**src/rtl/fetch_pkg.sv**
```systemverilog
// Shared types and constants for the instruction-fetch stage.
package fetch_pkg;

  localparam int          FETCH_WIDTH  = 32;
  localparam int          FETCH_INST_W = 32;
  localparam logic [31:0] INST_NOP     = 32'h0000_0013;

  typedef enum logic [1:0] {
    S_REQ,
    S_WAIT,
    S_DROP
  } fetch_state_e;

  typedef struct packed {
    logic [FETCH_WIDTH-1:0]  pc;
    logic [FETCH_INST_W-1:0] inst;
  } fetch_entry_t;

endpackage

```
**src/rtl/fetch_fifo.sv**
```systemverilog
// Small synchronous FIFO holding fetched {pc, inst} entries for decode.
// A flush empties it on the same edge and wins over any push or pop.
module fetch_fifo
  import fetch_pkg::*;
#(
  parameter int  DEPTH   = 2,
  parameter type entry_t = fetch_entry_t
) (
  input  logic                       i_clk,
  input  logic                       i_rst_n,
  input  logic                       push,
  input  entry_t                     push_data,
  input  logic                       pop,
  input  logic                       flush,
  output entry_t                     head,
  output logic [$clog2(DEPTH+1)-1:0] count,
  output logic                       full,
  output logic                       empty
);

  localparam int PW = $clog2(DEPTH);
  localparam int CW = $clog2(DEPTH+1);

  entry_t        mem [DEPTH];
  logic [PW-1:0] wr_ptr;
  logic [PW-1:0] rd_ptr;
  logic          do_push;
  logic          do_pop;

  assign full    = (count == CW'(DEPTH));
  assign empty   = (count == '0);
  assign do_push = push && !full && !flush;
  assign do_pop  = pop && !empty && !flush;
  assign head    = mem[rd_ptr];

  // Pointer and occupancy bookkeeping; pointers wrap naturally since DEPTH is a power of two.
  always_ff @(posedge i_clk or negedge i_rst_n) begin
    if (!i_rst_n) begin
      wr_ptr <= '0;
      rd_ptr <= '0;
      count  <= '0;
    end else if (flush) begin
      wr_ptr <= '0;
      rd_ptr <= '0;
      count  <= '0;
    end else begin
      if (do_push) wr_ptr <= wr_ptr + 1'b1;
      if (do_pop)  rd_ptr <= rd_ptr + 1'b1;
      case ({do_push, do_pop})
        2'b10:   count <= count + 1'b1;
        2'b01:   count <= count - 1'b1;
        default: ;
      endcase
    end
  end

  // Entry storage; contents are only meaningful where count says so, so no reset.
  always_ff @(posedge i_clk) begin
    if (do_push) mem[wr_ptr] <= push_data;
  end

endmodule

```
**src/rtl/fetch_unit.sv**
```systemverilog
// Instruction-fetch stage: next-PC mux, PC hold control, single-outstanding
// imem request FSM and a small FIFO of {pc, inst} entries for decode.
//
// state  | meaning
// S_REQ  | may request; issue when FIFO has room and no redirect
// S_WAIT | one request granted, waiting for its rvalid
// S_DROP | redirected while waiting; swallow the stale response
module fetch_unit
  import fetch_pkg::*;
#(
  parameter int WIDTH  = 32,
  parameter int INST_W = 32,
  parameter int DEPTH  = 2
) (
  input  logic              i_clk,
  input  logic              i_rst_n,
  input  logic [WIDTH-1:0]  i_pc,
  output logic [WIDTH-1:0]  o_nxt_pc,
  output logic              o_pc_stall,
  input  logic              i_redirect,
  input  logic [WIDTH-1:0]  i_redirect_pc,
  output logic              o_imem_req,
  output logic [WIDTH-1:0]  o_imem_addr,
  input  logic              i_imem_gnt,
  input  logic              i_imem_rvalid,
  input  logic [INST_W-1:0] i_imem_rdata,
  output logic              o_inst_valid,
  output logic [INST_W-1:0] o_inst,
  output logic [WIDTH-1:0]  o_inst_pc,
  input  logic              i_id_ready
);

  typedef struct packed {
    logic [WIDTH-1:0]  pc;
    logic [INST_W-1:0] inst;
  } entry_t;

  localparam int CW = $clog2(DEPTH+1);

  fetch_state_e     state_q;
  fetch_state_e     state_d;
  logic [WIDTH-1:0] req_pc_q;
  logic             req;
  logic             accept;
  logic             push;
  entry_t           push_data;
  entry_t           head;
  logic [CW-1:0]    count;
  logic             full;
  logic             empty;

  assign accept      = req && i_imem_gnt;
  assign o_imem_req  = req;
  assign o_imem_addr = i_pc;
  assign o_nxt_pc    = i_redirect ? i_redirect_pc : i_pc + WIDTH'(4);
  assign o_pc_stall  = !(i_redirect || accept);
  assign push_data   = '{pc: req_pc_q, inst: i_imem_rdata};

  assign o_inst_valid = !empty;
  assign o_inst       = empty ? INST_W'(INST_NOP) : head.inst;
  assign o_inst_pc    = empty ? '0 : head.pc;

  // State register plus the PC of the request currently in flight.
  always_ff @(posedge i_clk or negedge i_rst_n) begin
    if (!i_rst_n) begin
      state_q  <= S_REQ;
      req_pc_q <= '0;
    end else begin
      state_q <= state_d;
      if (accept) req_pc_q <= i_pc;
    end
  end

  // Next-state, request and push decode.
  always_comb begin
    state_d = state_q;
    req     = 1'b0;
    push    = 1'b0;
    unique case (state_q)
      S_REQ: begin
        req = (count < CW'(DEPTH)) && !i_redirect;
        if (req && i_imem_gnt) state_d = S_WAIT;
      end
      S_WAIT: begin
        if (i_imem_rvalid) begin
          push    = !i_redirect;
          state_d = S_REQ;
        end else if (i_redirect) begin
          state_d = S_DROP;
        end
      end
      S_DROP: begin
        if (i_imem_rvalid) state_d = S_REQ;
      end
      default: state_d = S_REQ;
    endcase
  end

  // A request is only issued with room in the FIFO, so its response can never find it full.
  assert property (@(posedge i_clk) disable iff (!i_rst_n) !(push && full));

  fetch_fifo #(
    .DEPTH   (DEPTH),
    .entry_t (entry_t)
  ) u_fifo (
    .i_clk     (i_clk),
    .i_rst_n   (i_rst_n),
    .push      (push),
    .push_data (push_data),
    .pop       (i_id_ready),
    .flush     (i_redirect),
    .head      (head),
    .count     (count),
    .full      (full),
    .empty     (empty)
  );

endmodule

```
**config.mk**
```make
export PLATFORM = asap7
export DESIGN_NAME = fetch_unit
export DESIGN_NICKNAME = d
export VERILOG_FILES = /design/src/rtl/fetch_pkg.sv /design/src/rtl/fetch_fifo.sv /design/src/rtl/fetch_unit.sv
export SDC_FILE = /design/constraint.sdc
export NUM_CORES = 1
export LEC_CHECK = 0
export BUFFER_PORTS_ARGS = -buffer_cell BUFx2_ASAP7_75t_R
export CORE_ASPECT_RATIO = 0.9
export CORE_MARGIN = 0.5
export CORE_UTILIZATION = 59
export CORNER = TC
export CTS_CLUSTER_DIAMETER = 30
export DETAILED_ROUTE_END_ITERATION = 12
export PLACE_DENSITY = 0.87
export SETUP_SLACK_MARGIN = 50.0
export SYNTH_ARGS = -nofsm -noshare
export SYNTH_HDL_FRONTEND = slang
export SYNTH_SLANG_ARGS = --single-unit
```
**constraint.sdc**
```tcl
# times in ps, capacitances in fF
create_clock -name i_clk -period 390 [get_ports i_clk]
set_input_delay 0 -clock i_clk [delete_from_list [all_inputs] [get_ports i_clk]]
set_output_delay 0 -clock i_clk [all_outputs]
set_load 2 [all_outputs]
```
==> impl_metrics.toml, run 1 <==
[setup_path]
crit_slowest_cell = "DFFASRHQNx1"
cp.required_ps = 460
crit_chain = "INVx1 > AO21x1 > OR3x1 > BUFx6f > NAND2x1 > OA21x2 > BUFx2"
startpoint_type = "flop"
worstPathMaxFanout = 51
critPathMaxStageDelay_ps = 77
path_class = "flop to flop"
critPathCaptureType = "flop"
arrival_ps = 398

[clocking]
clk_latency_ps = 84
clock_sinks = 166
htreeDepth = 4
clock_path_buffers = 2
cts-buffers-inserted = 17
path_clk_slew_ps = 16
cts_tree = "built"
cts-root-buf = "BUFx4"
postCtsSetupBuffers = 0

[timing]
finClkSkew_ps = 5.82
holdWs_ps = 3.30
layout_setup_ws_ps = 61.6
final.setup.tns_ps = 0
max_freq_mhz = 3040
hold_viol = 0
tightest_slew_ps = 178
rsz0062_at_grt = "no"
fin_crit_ps = 328
max-slew-margin-rel_pct = 44.5
min_period_over_period_pct = 84.2
final_max_slew_viol_count = 0
final-setup-viol-count = 0

[floorplanning]
num_rows = 50
die_w_um = 16.3
dieArea_um2 = 241
core_area_um2 = 206
die_y_um = 14.8
io_pins = 233
start_util_pct = 60.6

[routing]
drcViolationCount = 0
first_pass_iters = 3
drt-vias-per-instance = 6.83
drt_iter0_drc = 186
num_vias = 10600
drt-wirelength-per-cell_um = 1.92
drtAntennaViolNets = 0
totalWireLength_um = 2980

[cells_and_area]
syn_to_final_growth_pct = 32.6
final_nets = 1536
fillers = 822
drive_gt1_share_pct = 56.9
n_antenna_cell = 0
instances_no_fill = 1547
fin_area_um2 = 165
final_util_pct = 80.4

[placement]
hpwl_um = 1700
portBuffers = 232
dp_slack_ps = 99.3
place_congestion = 0.580
place_inst = 1247
placed_area_um2 = 140

[synthesis]
netlist_area_um2 = 125
ys_ff_latch = 166
ys_types = 32
synthCells = 963
ys_seq_area_share_pct = 41.5
synthFlopType = "DFFHQNx1"
syn_avg_cell_area_um2 = 0.129
yosysWarningCount = 1
synthArstFlopShare_pct = 22.9

[pwr]
switching_share_pct = 27.4
p_clk_share_pct = 28.0
p_per_area_mw_per_mm2 = 10900
power_frac_comb_pct = 26.0
seq_power_share_pct = 45.9
ir_drop_mv = 5.20
p_switching_uw = 492
p_int_mw = 1.30
p_total_mw = 1.80
p_leak_nw = 151

[hold_path]
min-delay-path-class = "input port to flop"

[job]
maxCapViolCount = 0

[status]
outcome = "finished clean"

[global_routing]
track_usage_pct = 14.8
grt_max_degree = 73
grt_overflow = 0
grt_pass1_vias = 9935
grt_pass1_wl_um = 4670
==> cells in the mapped netlist, types with 19 or more instances <==
cell type	count	area [um^2]
AND2x2	96	8.40
AND3x1	24	2.10
AO21x1	86	7.52
AOI21x1	34	3.97
BUFx2	77	5.61
DFFASRHQNx1	38	14.4
DFFHQNx1	128	37.3
INVx1	70	3.06
NAND2x1	140	12.2
NOR2x1	34	2.97
OA211x2	61	7.12
OA21x2	75	7.65
XOR2x2	19	3.05
==> path summary, 6_finish.rpt <==
check | slack (ps) | depth (start not counted) | startpoint | end
setup / recovery | 62 | 7 | u_fifo.count[1] | u_fifo.mem[0][11]
hold / removal | 3 | 5 | i_pc[2] | req_pc_q[2]
setup reg to reg | 62 | 7 | u_fifo.count[1] | u_fifo.mem[0][11]
hold reg to reg | 53 | 1 | u_fifo.mem[0][35] | u_fifo.mem[0][35]
max in group asynchronous | 333 | 5 | i_rst_n | req_pc_q[6]
min in group asynchronous | 11 | 5 | i_rst_n | req_pc_q[26]
==> flip-flops by register name, summed over array words and instances (netlist names) <==
signal         cells
req_pc_q          32
state_q            2
u_fifo.rd_ptr      1
u_fifo.mem       128
u_fifo.count       2
u_fifo.wr_ptr      1
==> routing by layer <==
metal / routed length (um) / vias to the layer above / part of all wire [%] / GRT usage (%)
M7: 0 / - / 0 / 0
M2: 1010 / 5586 / 34 / 33.3
M6: 0 / 0 / 0 / 0
M4: 375 / 108 / 13 / 4.41
M1: - / 4053 / - / -
M3: 1520 / 824 / 51 / 31.3
M5: 70 / 0 / 2.4 / 2.90
==> cells by family (layout without fill, tap and decap cells) <==
| group | Yosys count | after routing | share of synthesized area [%] |
|---|---|---|---|
| compound gates | 271 | 271 | 22.3 |
| xor+xnor | 28 | 28 | 3.61 |
| buf+inv | 169 | 616 | 8.91 |
| flops | 166 | 166 | 41.5 |
| other cells | 1 | 38 | 0.0351 |
| simple gates | 328 | 328 | 23.6 |
==> final cells by class <==
class / instances / area (um^2) / share of cell area (%)
Tie cell: 38 / 1.66 / 1.01
Sequential cell: 166 / 51.7 / 31.3
Multi-Input combinational cell: 627 / 61.8 / 37.4
Clock buffer: 26 / 5.60 / 3.39
Tap cell: 100 / 2.92 / 1.76
Clock inverter: 6 / 0.525 / 0.318
Inverter: 71 / 3.13 / 1.90
Timing Repair Buffer: 513 / 37.9 / 22.9
==> cells in the final DEF, fill, tap and decap left out, types with 16 or more instances in the layout <==
| master | synthesis | layout |
|---|---|---|
| DFFHQNx1 | 128 | 128 |
| INVx1 | 70 | 70 |
| DFFASRHQNx1 | 38 | 38 |
| AND4x1 | 16 | 16 |
| AND2x2 | 96 | 96 |
| NAND2x1 | 140 | 140 |
| AOI21x1 | 34 | 34 |
| OA21x2 | 75 | 75 |
| NOR2x1 | 34 | 34 |
| OA211x2 | 61 | 61 |
| AND3x1 | 24 | 24 |
| AO21x1 | 86 | 86 |
| BUFx2 | 77 | 501 |
| TIEHIx1 | 1 | 38 |
| BUFx10 | 0 | 19 |
| XOR2x2 | 19 | 19 |
==> worst max-delay path, delay by kind of cell (launching register included) <==
family,cells,cell delay (ps)
AO/OA/AOI/OAI,2,60
flip-flops,1,77
buffers and inverters,3,87
AND/OR/NAND/NOR,2,67
==> power groups by stage <==
stage	clock network, mW	logic (mW)	registers (mW)
5_1_grt	0.520	0.488	0.832
6_report	0.504	0.468	0.825
3_3_place_gp	0	0.359	0.836
3_5_place_dp	0	0.365	0.838
2_1_floorplan	0	0.307	0.828
4_1_cts	0.503	0.454	0.823
==> what timing repair did <==
| action | in CTS | in global routing |
|---|---|---|
| endpoints found under the setup margin | 1 | 0 |
| endpoints found under the hold margin | 140 | 11 |
| hold buffers | 257 | 11 |
| resized for setup | 1 | 0 |
Note: power is estimated with default switching activity, not from simulation.
==> run 2, diff against run 1 <==
- CORE_UTILIZATION: 59 -> 55
- PLACE_DENSITY: 0.87 -> 0.82
- clock period: 390 -> 340 ps (I/O delays scaled with it)
==> run 2 against run 1 <==
Net effect:
- non-clock buffer count rose by 59
- largest cell class unchanged
- worst setup slack got worse by 25 ps
- utilization is 0.59 points lower
- flip-flop and latch count did not move
- hold slack improved by 0.97 ps
- global-route usage about the same
==> impl_metrics.toml, run 2 (synthesis results as in run 1) <==
[global_routing]
grt_pass1_wl_um = 4920
grt_pass1_vias = 10200
grt_overflow = 0
track_usage_pct = 14.8
grt_max_degree = 60

[floorplanning]
num_rows = 52
core_area_um2 = 222
die_w_um = 16.9
start_util_pct = 56.1
io_pins = 233
dieArea_um2 = 258
die_y_um = 15.3

[setup_path]
rrSetupSlack_ps = 40
crit_buf_inv = 4
cp.required_ps = 340
path_class = "flop to output pin"
crit_chain = "BUFx3 > NAND2x2 > BUFx6f > BUFx6f > OA211x2 > BUFx2"
worstPathMaxFanout = 7
critPathMaxStageDelay_ps = 67
critPathTopFamily = "buffers and inverters"
startpoint_type = "flop"
critPathCaptureType = "output pin"
path_common_cell = "BUFx6f"
crit_slowest_cell = "DFFASRHQNx1"
arrival_ps = 303
r2r_cells = 8
reg2reg_from = "u_fifo.count[1]"
r2r_end = "req_pc_q[26]"

[placement]
place_congestion = 0.572
portBuffers = 232
hpwl_um = 1740
placed_area_um2 = 140

[routing]
drtAntennaViolNets = 0
drt_iter0_drc = 155
drt-wirelength-per-cell_um = 2.13
totalWireLength_um = 3440
first_pass_iters = 4
drcViolationCount = 0
drt-vias-per-instance = 6.95
num_vias = 11200

[timing]
hold_viol = 0
max-slew-margin-rel_pct = 41.3
fin_crit_ps = 303
max_freq_mhz = 3300
rsz0062_at_grt = "yes"
final_max_slew_viol_count = 0
final-setup-viol-count = 0
finClkSkew_ps = 7.26
final.setup.tns_ps = 0
min_period_over_period_pct = 89.2
tightest_slew_ps = 188

[cells_and_area]
fin_area_um2 = 177
final_cell_mix = "BUFx2, NAND2x1, DFFHQNx1"
n_antenna_cell = 0
reg_top3 = "u_fifo.mem: 128 flops, req_pc_q: 32 flops"
seqCellArea_um2 = 51.7
top_register = "u_fifo.mem"
largest_reg_flops = 128
final_common_cell = "BUFx2"
drive_gt1_share_pct = 59.4
fillers = 903
syn_to_final_growth_pct = 42.2
multi_input_area_um2 = 62.6
final_nets = 1598

[job]
maxCapViolCount = 0

[clocking]
clock_path_buffers = 2
cts_tree = "built"
cts-buffers-inserted = 17
htreeDepth = 4
cts-root-buf = "BUFx4"
clock_sinks = 166
path_clk_slew_ps = 18
clk_latency_ps = 87

[hold_path]
min-delay-path-class = "input port to flop"
whs_path_depth = 5
hp-start = "i_pc[28]"
whs_endpoint = "req_pc_q[28]"

[pwr]
ir_drop_mv = 5.89
p_per_area_mw_per_mm2 = 11400
p_leak_nw = 180
p_total_mw = 2.01

[status]
outcome = "finished clean"
==> run 2: how the worst max path moves through the flow <==
stage                    start           endpoint  slack, ps  cells after the start
4_1_cts        u_fifo.count[1]   u_fifo.mem[0][6]         46                      8
2_1_floorplan  u_fifo.count[1]  u_fifo.mem[0][32]         68                      7
6_report       u_fifo.count[0]          o_inst[3]         37                      6
3_3_place_gp   u_fifo.count[1]  u_fifo.mem[0][21]         53                      6
5_1_grt        u_fifo.count[0]          o_inst[3]         28                      6
3_5_place_dp   u_fifo.count[1]  u_fifo.mem[0][23]         48                      6
==> run 2: timing repair <==
item                                    CTS  global route
endpoints found under the hold margin   140            12
endpoints found under the setup margin   66           176
cloned                                   11            15
setup buffers                            10            16
gates resized for setup                  30            91
hold buffers                            262            12
pin swaps                                 3             5
==> run 2: tightest hold or removal path, stage by stage <==
cell	delay, ps
BUFx2	15
BUFx2	26
BUFx2	23
AO21x1	20
BUFx2	18
==> run 2: final cells by class <==
type,instances,share of cell area (%)
Multi-Input combinational cell,630,35.3
Sequential cell,166,29.2
Timing Repair Buffer,572,27.5
Clock buffer,21,2.39
Inverter,71,1.79
Tap cell,104,1.71
Clock inverter,11,1.18
Tie cell,38,0.938
==> run 2: per-stage QoR <==
step / setup WS, ps / utilization, % / std cells / hold slack (ps)
final: 36.7 / 79.8 / 1613 / 4.27
after global routing: 27.9 / 79.8 / 1613 / 1.13
after CTS: 45.9 / 76.6 / 1570 / -2.39
after detailed placement: 47.9 / 63.1 / 1255 / 28.0
after global placement: 53.1 / 63.1 / 1255 / 27.4
after floorplan: 68.4 / - / 1000 / -21.2
==> run 2: power breakdown <==
| group | internal (mW) | switching (mW) |
|---|---|---|
| registers | 0.825 | 0.122 |
| clock network | 0.280 | 0.251 |
| logic | 0.318 | 0.218 |
| total | 1.42 | 0.591 |
==> run 2: metal layers <==
metal  track usage (%)  up-vias  wire length [um]
M5                2.52        0                79
M7                   0        -                 0
M1                   -     4182                 -
M3                31.5      950              1750
M6                   0        0                 0
M4                4.99      129               487
M2                32.8     5955              1120
==> run 3, diff against run 2 <==
- CORE_ASPECT_RATIO: 0.9 -> 1.2
==> run 3 against run 2 <==
Net effect:
- via count decreased by 5.3%
- die area about the same
- worst setup slack got worse by 11 ps
- largest power group unchanged
- highest routed layer unchanged
- non-clock buffer count decreased by 30
- critical path type is now flop to flop
- critical path depth increased by 1
- critical endpoint is now u_fifo.mem[1][13]
==> impl_metrics.toml, run 3 (synthesis results as in run 1) <==
[floorplanning]
dieArea_um2 = 258
die_y_um = 17.5
start_util_pct = 56.3
num_rows = 60
io_pins = 233
die_w_um = 14.7
core_area_um2 = 221

[hold_path]
whs_endpoint = "req_pc_q[18]"
hp-start = "i_pc[18]"
min-delay-path-class = "input port to flop"
whs_path_depth = 5

[cells_and_area]
n_antenna_cell = 0
reg_top3 = "u_fifo.mem: 128 flops, req_pc_q: 32 flops"
fillers = 931
final_nets = 1566
seqCellArea_um2 = 51.7
largest_reg_flops = 128
drive_gt1_share_pct = 58.2
final_cell_mix = "BUFx2, NAND2x1, DFFHQNx1"
top_register = "u_fifo.mem"
multi_input_area_um2 = 62.2
syn_to_final_growth_pct = 37.5
final_common_cell = "BUFx2"

[routing]
num_vias = 10600
drt-vias-per-instance = 6.65
totalWireLength_um = 3030
first_pass_iters = 4
drt_iter0_drc = 156
drt-wirelength-per-cell_um = 1.90
drtAntennaViolNets = 0
drcViolationCount = 0
drt-m2-wl_um = 976
route.m3.wl_um = 1630
m4_length_um = 339

[setup_path]
crit_slowest_cell = "DFFASRHQNx1"
r2r_end = "u_fifo.mem[1][13]"
cp.required_ps = 409
r2r_cells = 7
reg2reg_from = "state_q[0]"
path_class = "flop to flop"
critPathCaptureType = "flop"
startpoint_type = "flop"
crit_buf_inv = 3
critPathTopFamily = "simple AND/OR/NAND/NOR gates"
critPathMaxStageDelay_ps = 61
rrSetupSlack_ps = 25
path_common_cell = "AND3x1"
arrival_ps = 384
crit_chain = "BUFx3 > INVx1 > AND3x1 > AND3x1 > BUFx12 > AND2x2 > AO21x1"
worstPathMaxFanout = 69

[global_routing]
grt_pass1_wl_um = 4590
grt_pass1_vias = 9999
track_usage_pct = 13.7
grt_overflow = 0
grt_max_degree = 75

[clocking]
cts-root-buf = "BUFx4"
cts-buffers-inserted = 17
clock_sinks = 166
path_clk_slew_ps = 18
clock_path_buffers = 2
clk_latency_ps = 87
htreeDepth = 4
cts_tree = "built"

[placement]
hpwl_um = 1690
portBuffers = 232
place_congestion = 0.582

[timing]
final.setup.tns_ps = 0
finClkSkew_ps = 8.65
max-slew-margin-rel_pct = 42.9
final_max_slew_viol_count = 0
max_freq_mhz = 3180
fin_crit_ps = 315
hold_viol = 0
tightest_slew_ps = 183
min_period_over_period_pct = 92.6
rsz0062_at_grt = "yes"
final-setup-viol-count = 0

[status]
outcome = "finished clean"

[pwr]
ir_drop_mv = 5.83
p_per_area_mw_per_mm2 = 12100
p_total_mw = 2.08
p_leak_nw = 163

[job]
maxCapViolCount = 0
run 3: changes by cell type in the layout (fill, tap and decap cells not counted), moves of 2 or more:
cell          before  now
BUFx6f            27    4
BUFx2            484  504
BUFx3             36   19
BUFx16f            6    1
BUFx24             2    5
NAND2x2            6    3
BUFx10            21   19
BUFx12f            9    7
BUFx8              2    0
CKINVDCx6p67       2    0
NAND2x1          135  137
run 3: worst max-delay path by stage:
stage / depth (start not counted) / startpoint / endpoint
after floorplan: 7 / u_fifo.count[1] / u_fifo.mem[0][32]
final: 7 / state_q[0] / u_fifo.mem[1][13]
after global routing: 7 / state_q[0] / u_fifo.mem[1][6]
after global placement: 6 / u_fifo.count[1] / u_fifo.mem[0][59]
after CTS: 8 / u_fifo.count[1] / u_fifo.mem[0][62]
after detailed placement: 6 / u_fifo.count[1] / u_fifo.mem[0][62]
run 3: layout make-up:
cell class,count,area share [%]
clock buffers,25,3.47
inverters,71,1.84
tie cells,38,0.970
well taps,120,2.04
clock inverters,7,0.544
flip-flops and latches,166,30.2
repair buffers,542,24.7
multi-input cells,628,36.3
run 3: tightest hold or removal path, stage by stage:
cell and delay, ps:
BUFx2 15, BUFx2 25, BUFx2 23, AO21x2 23, BUFx2 17
run 3: what timing repair did:
action | CTS | global route
hold endpoints to repair | 140 | 7
setup endpoints to repair | 66 | 160
pin swaps | 1 | 9
hold buffers | 264 | 7
gates cloned | 1 | 5
setup buffers | 11 | 4
resized for setup | 5 | 26
run 3: stage by stage:
step / hold WS [ps] / setup slack [ps] / utilization (%) / cells / instance area [um^2]
after floorplan: -21.2 / 68.4 / - / 1000 / 126
after global placement: 28.7 / 53.6 / 63.7 / 1273 / 141
after detailed placement: 28.7 / 50.0 / 63.7 / 1273 / 141
after CTS: -1.93 / 36.8 / 76.2 / 1581 / 169
after global routing: -0.574 / 28.9 / 77.5 / 1597 / 171
final: 2.31 / 25.3 / 77.5 / 1597 / 171
run 3: per-layer routing:
layer | share of wire (%) | vias up | global-route usage [%]
M3 | 54 | 779 | 30.7
M5 | 2.9 | 0 | 3.30
M1 | - | 4114 | -
M7 | 0 | - | 0
M2 | 32 | 5595 | 28.1
M6 | 0 | 0 | 0
M4 | 11 | 134 | 4.14
run 3: power breakdown:
group	switching (mW)	internal (mW)	total (mW)
Clock	0.235	0.385	0.620
Combinational	0.209	0.305	0.514
Sequential	0.120	0.825	0.945
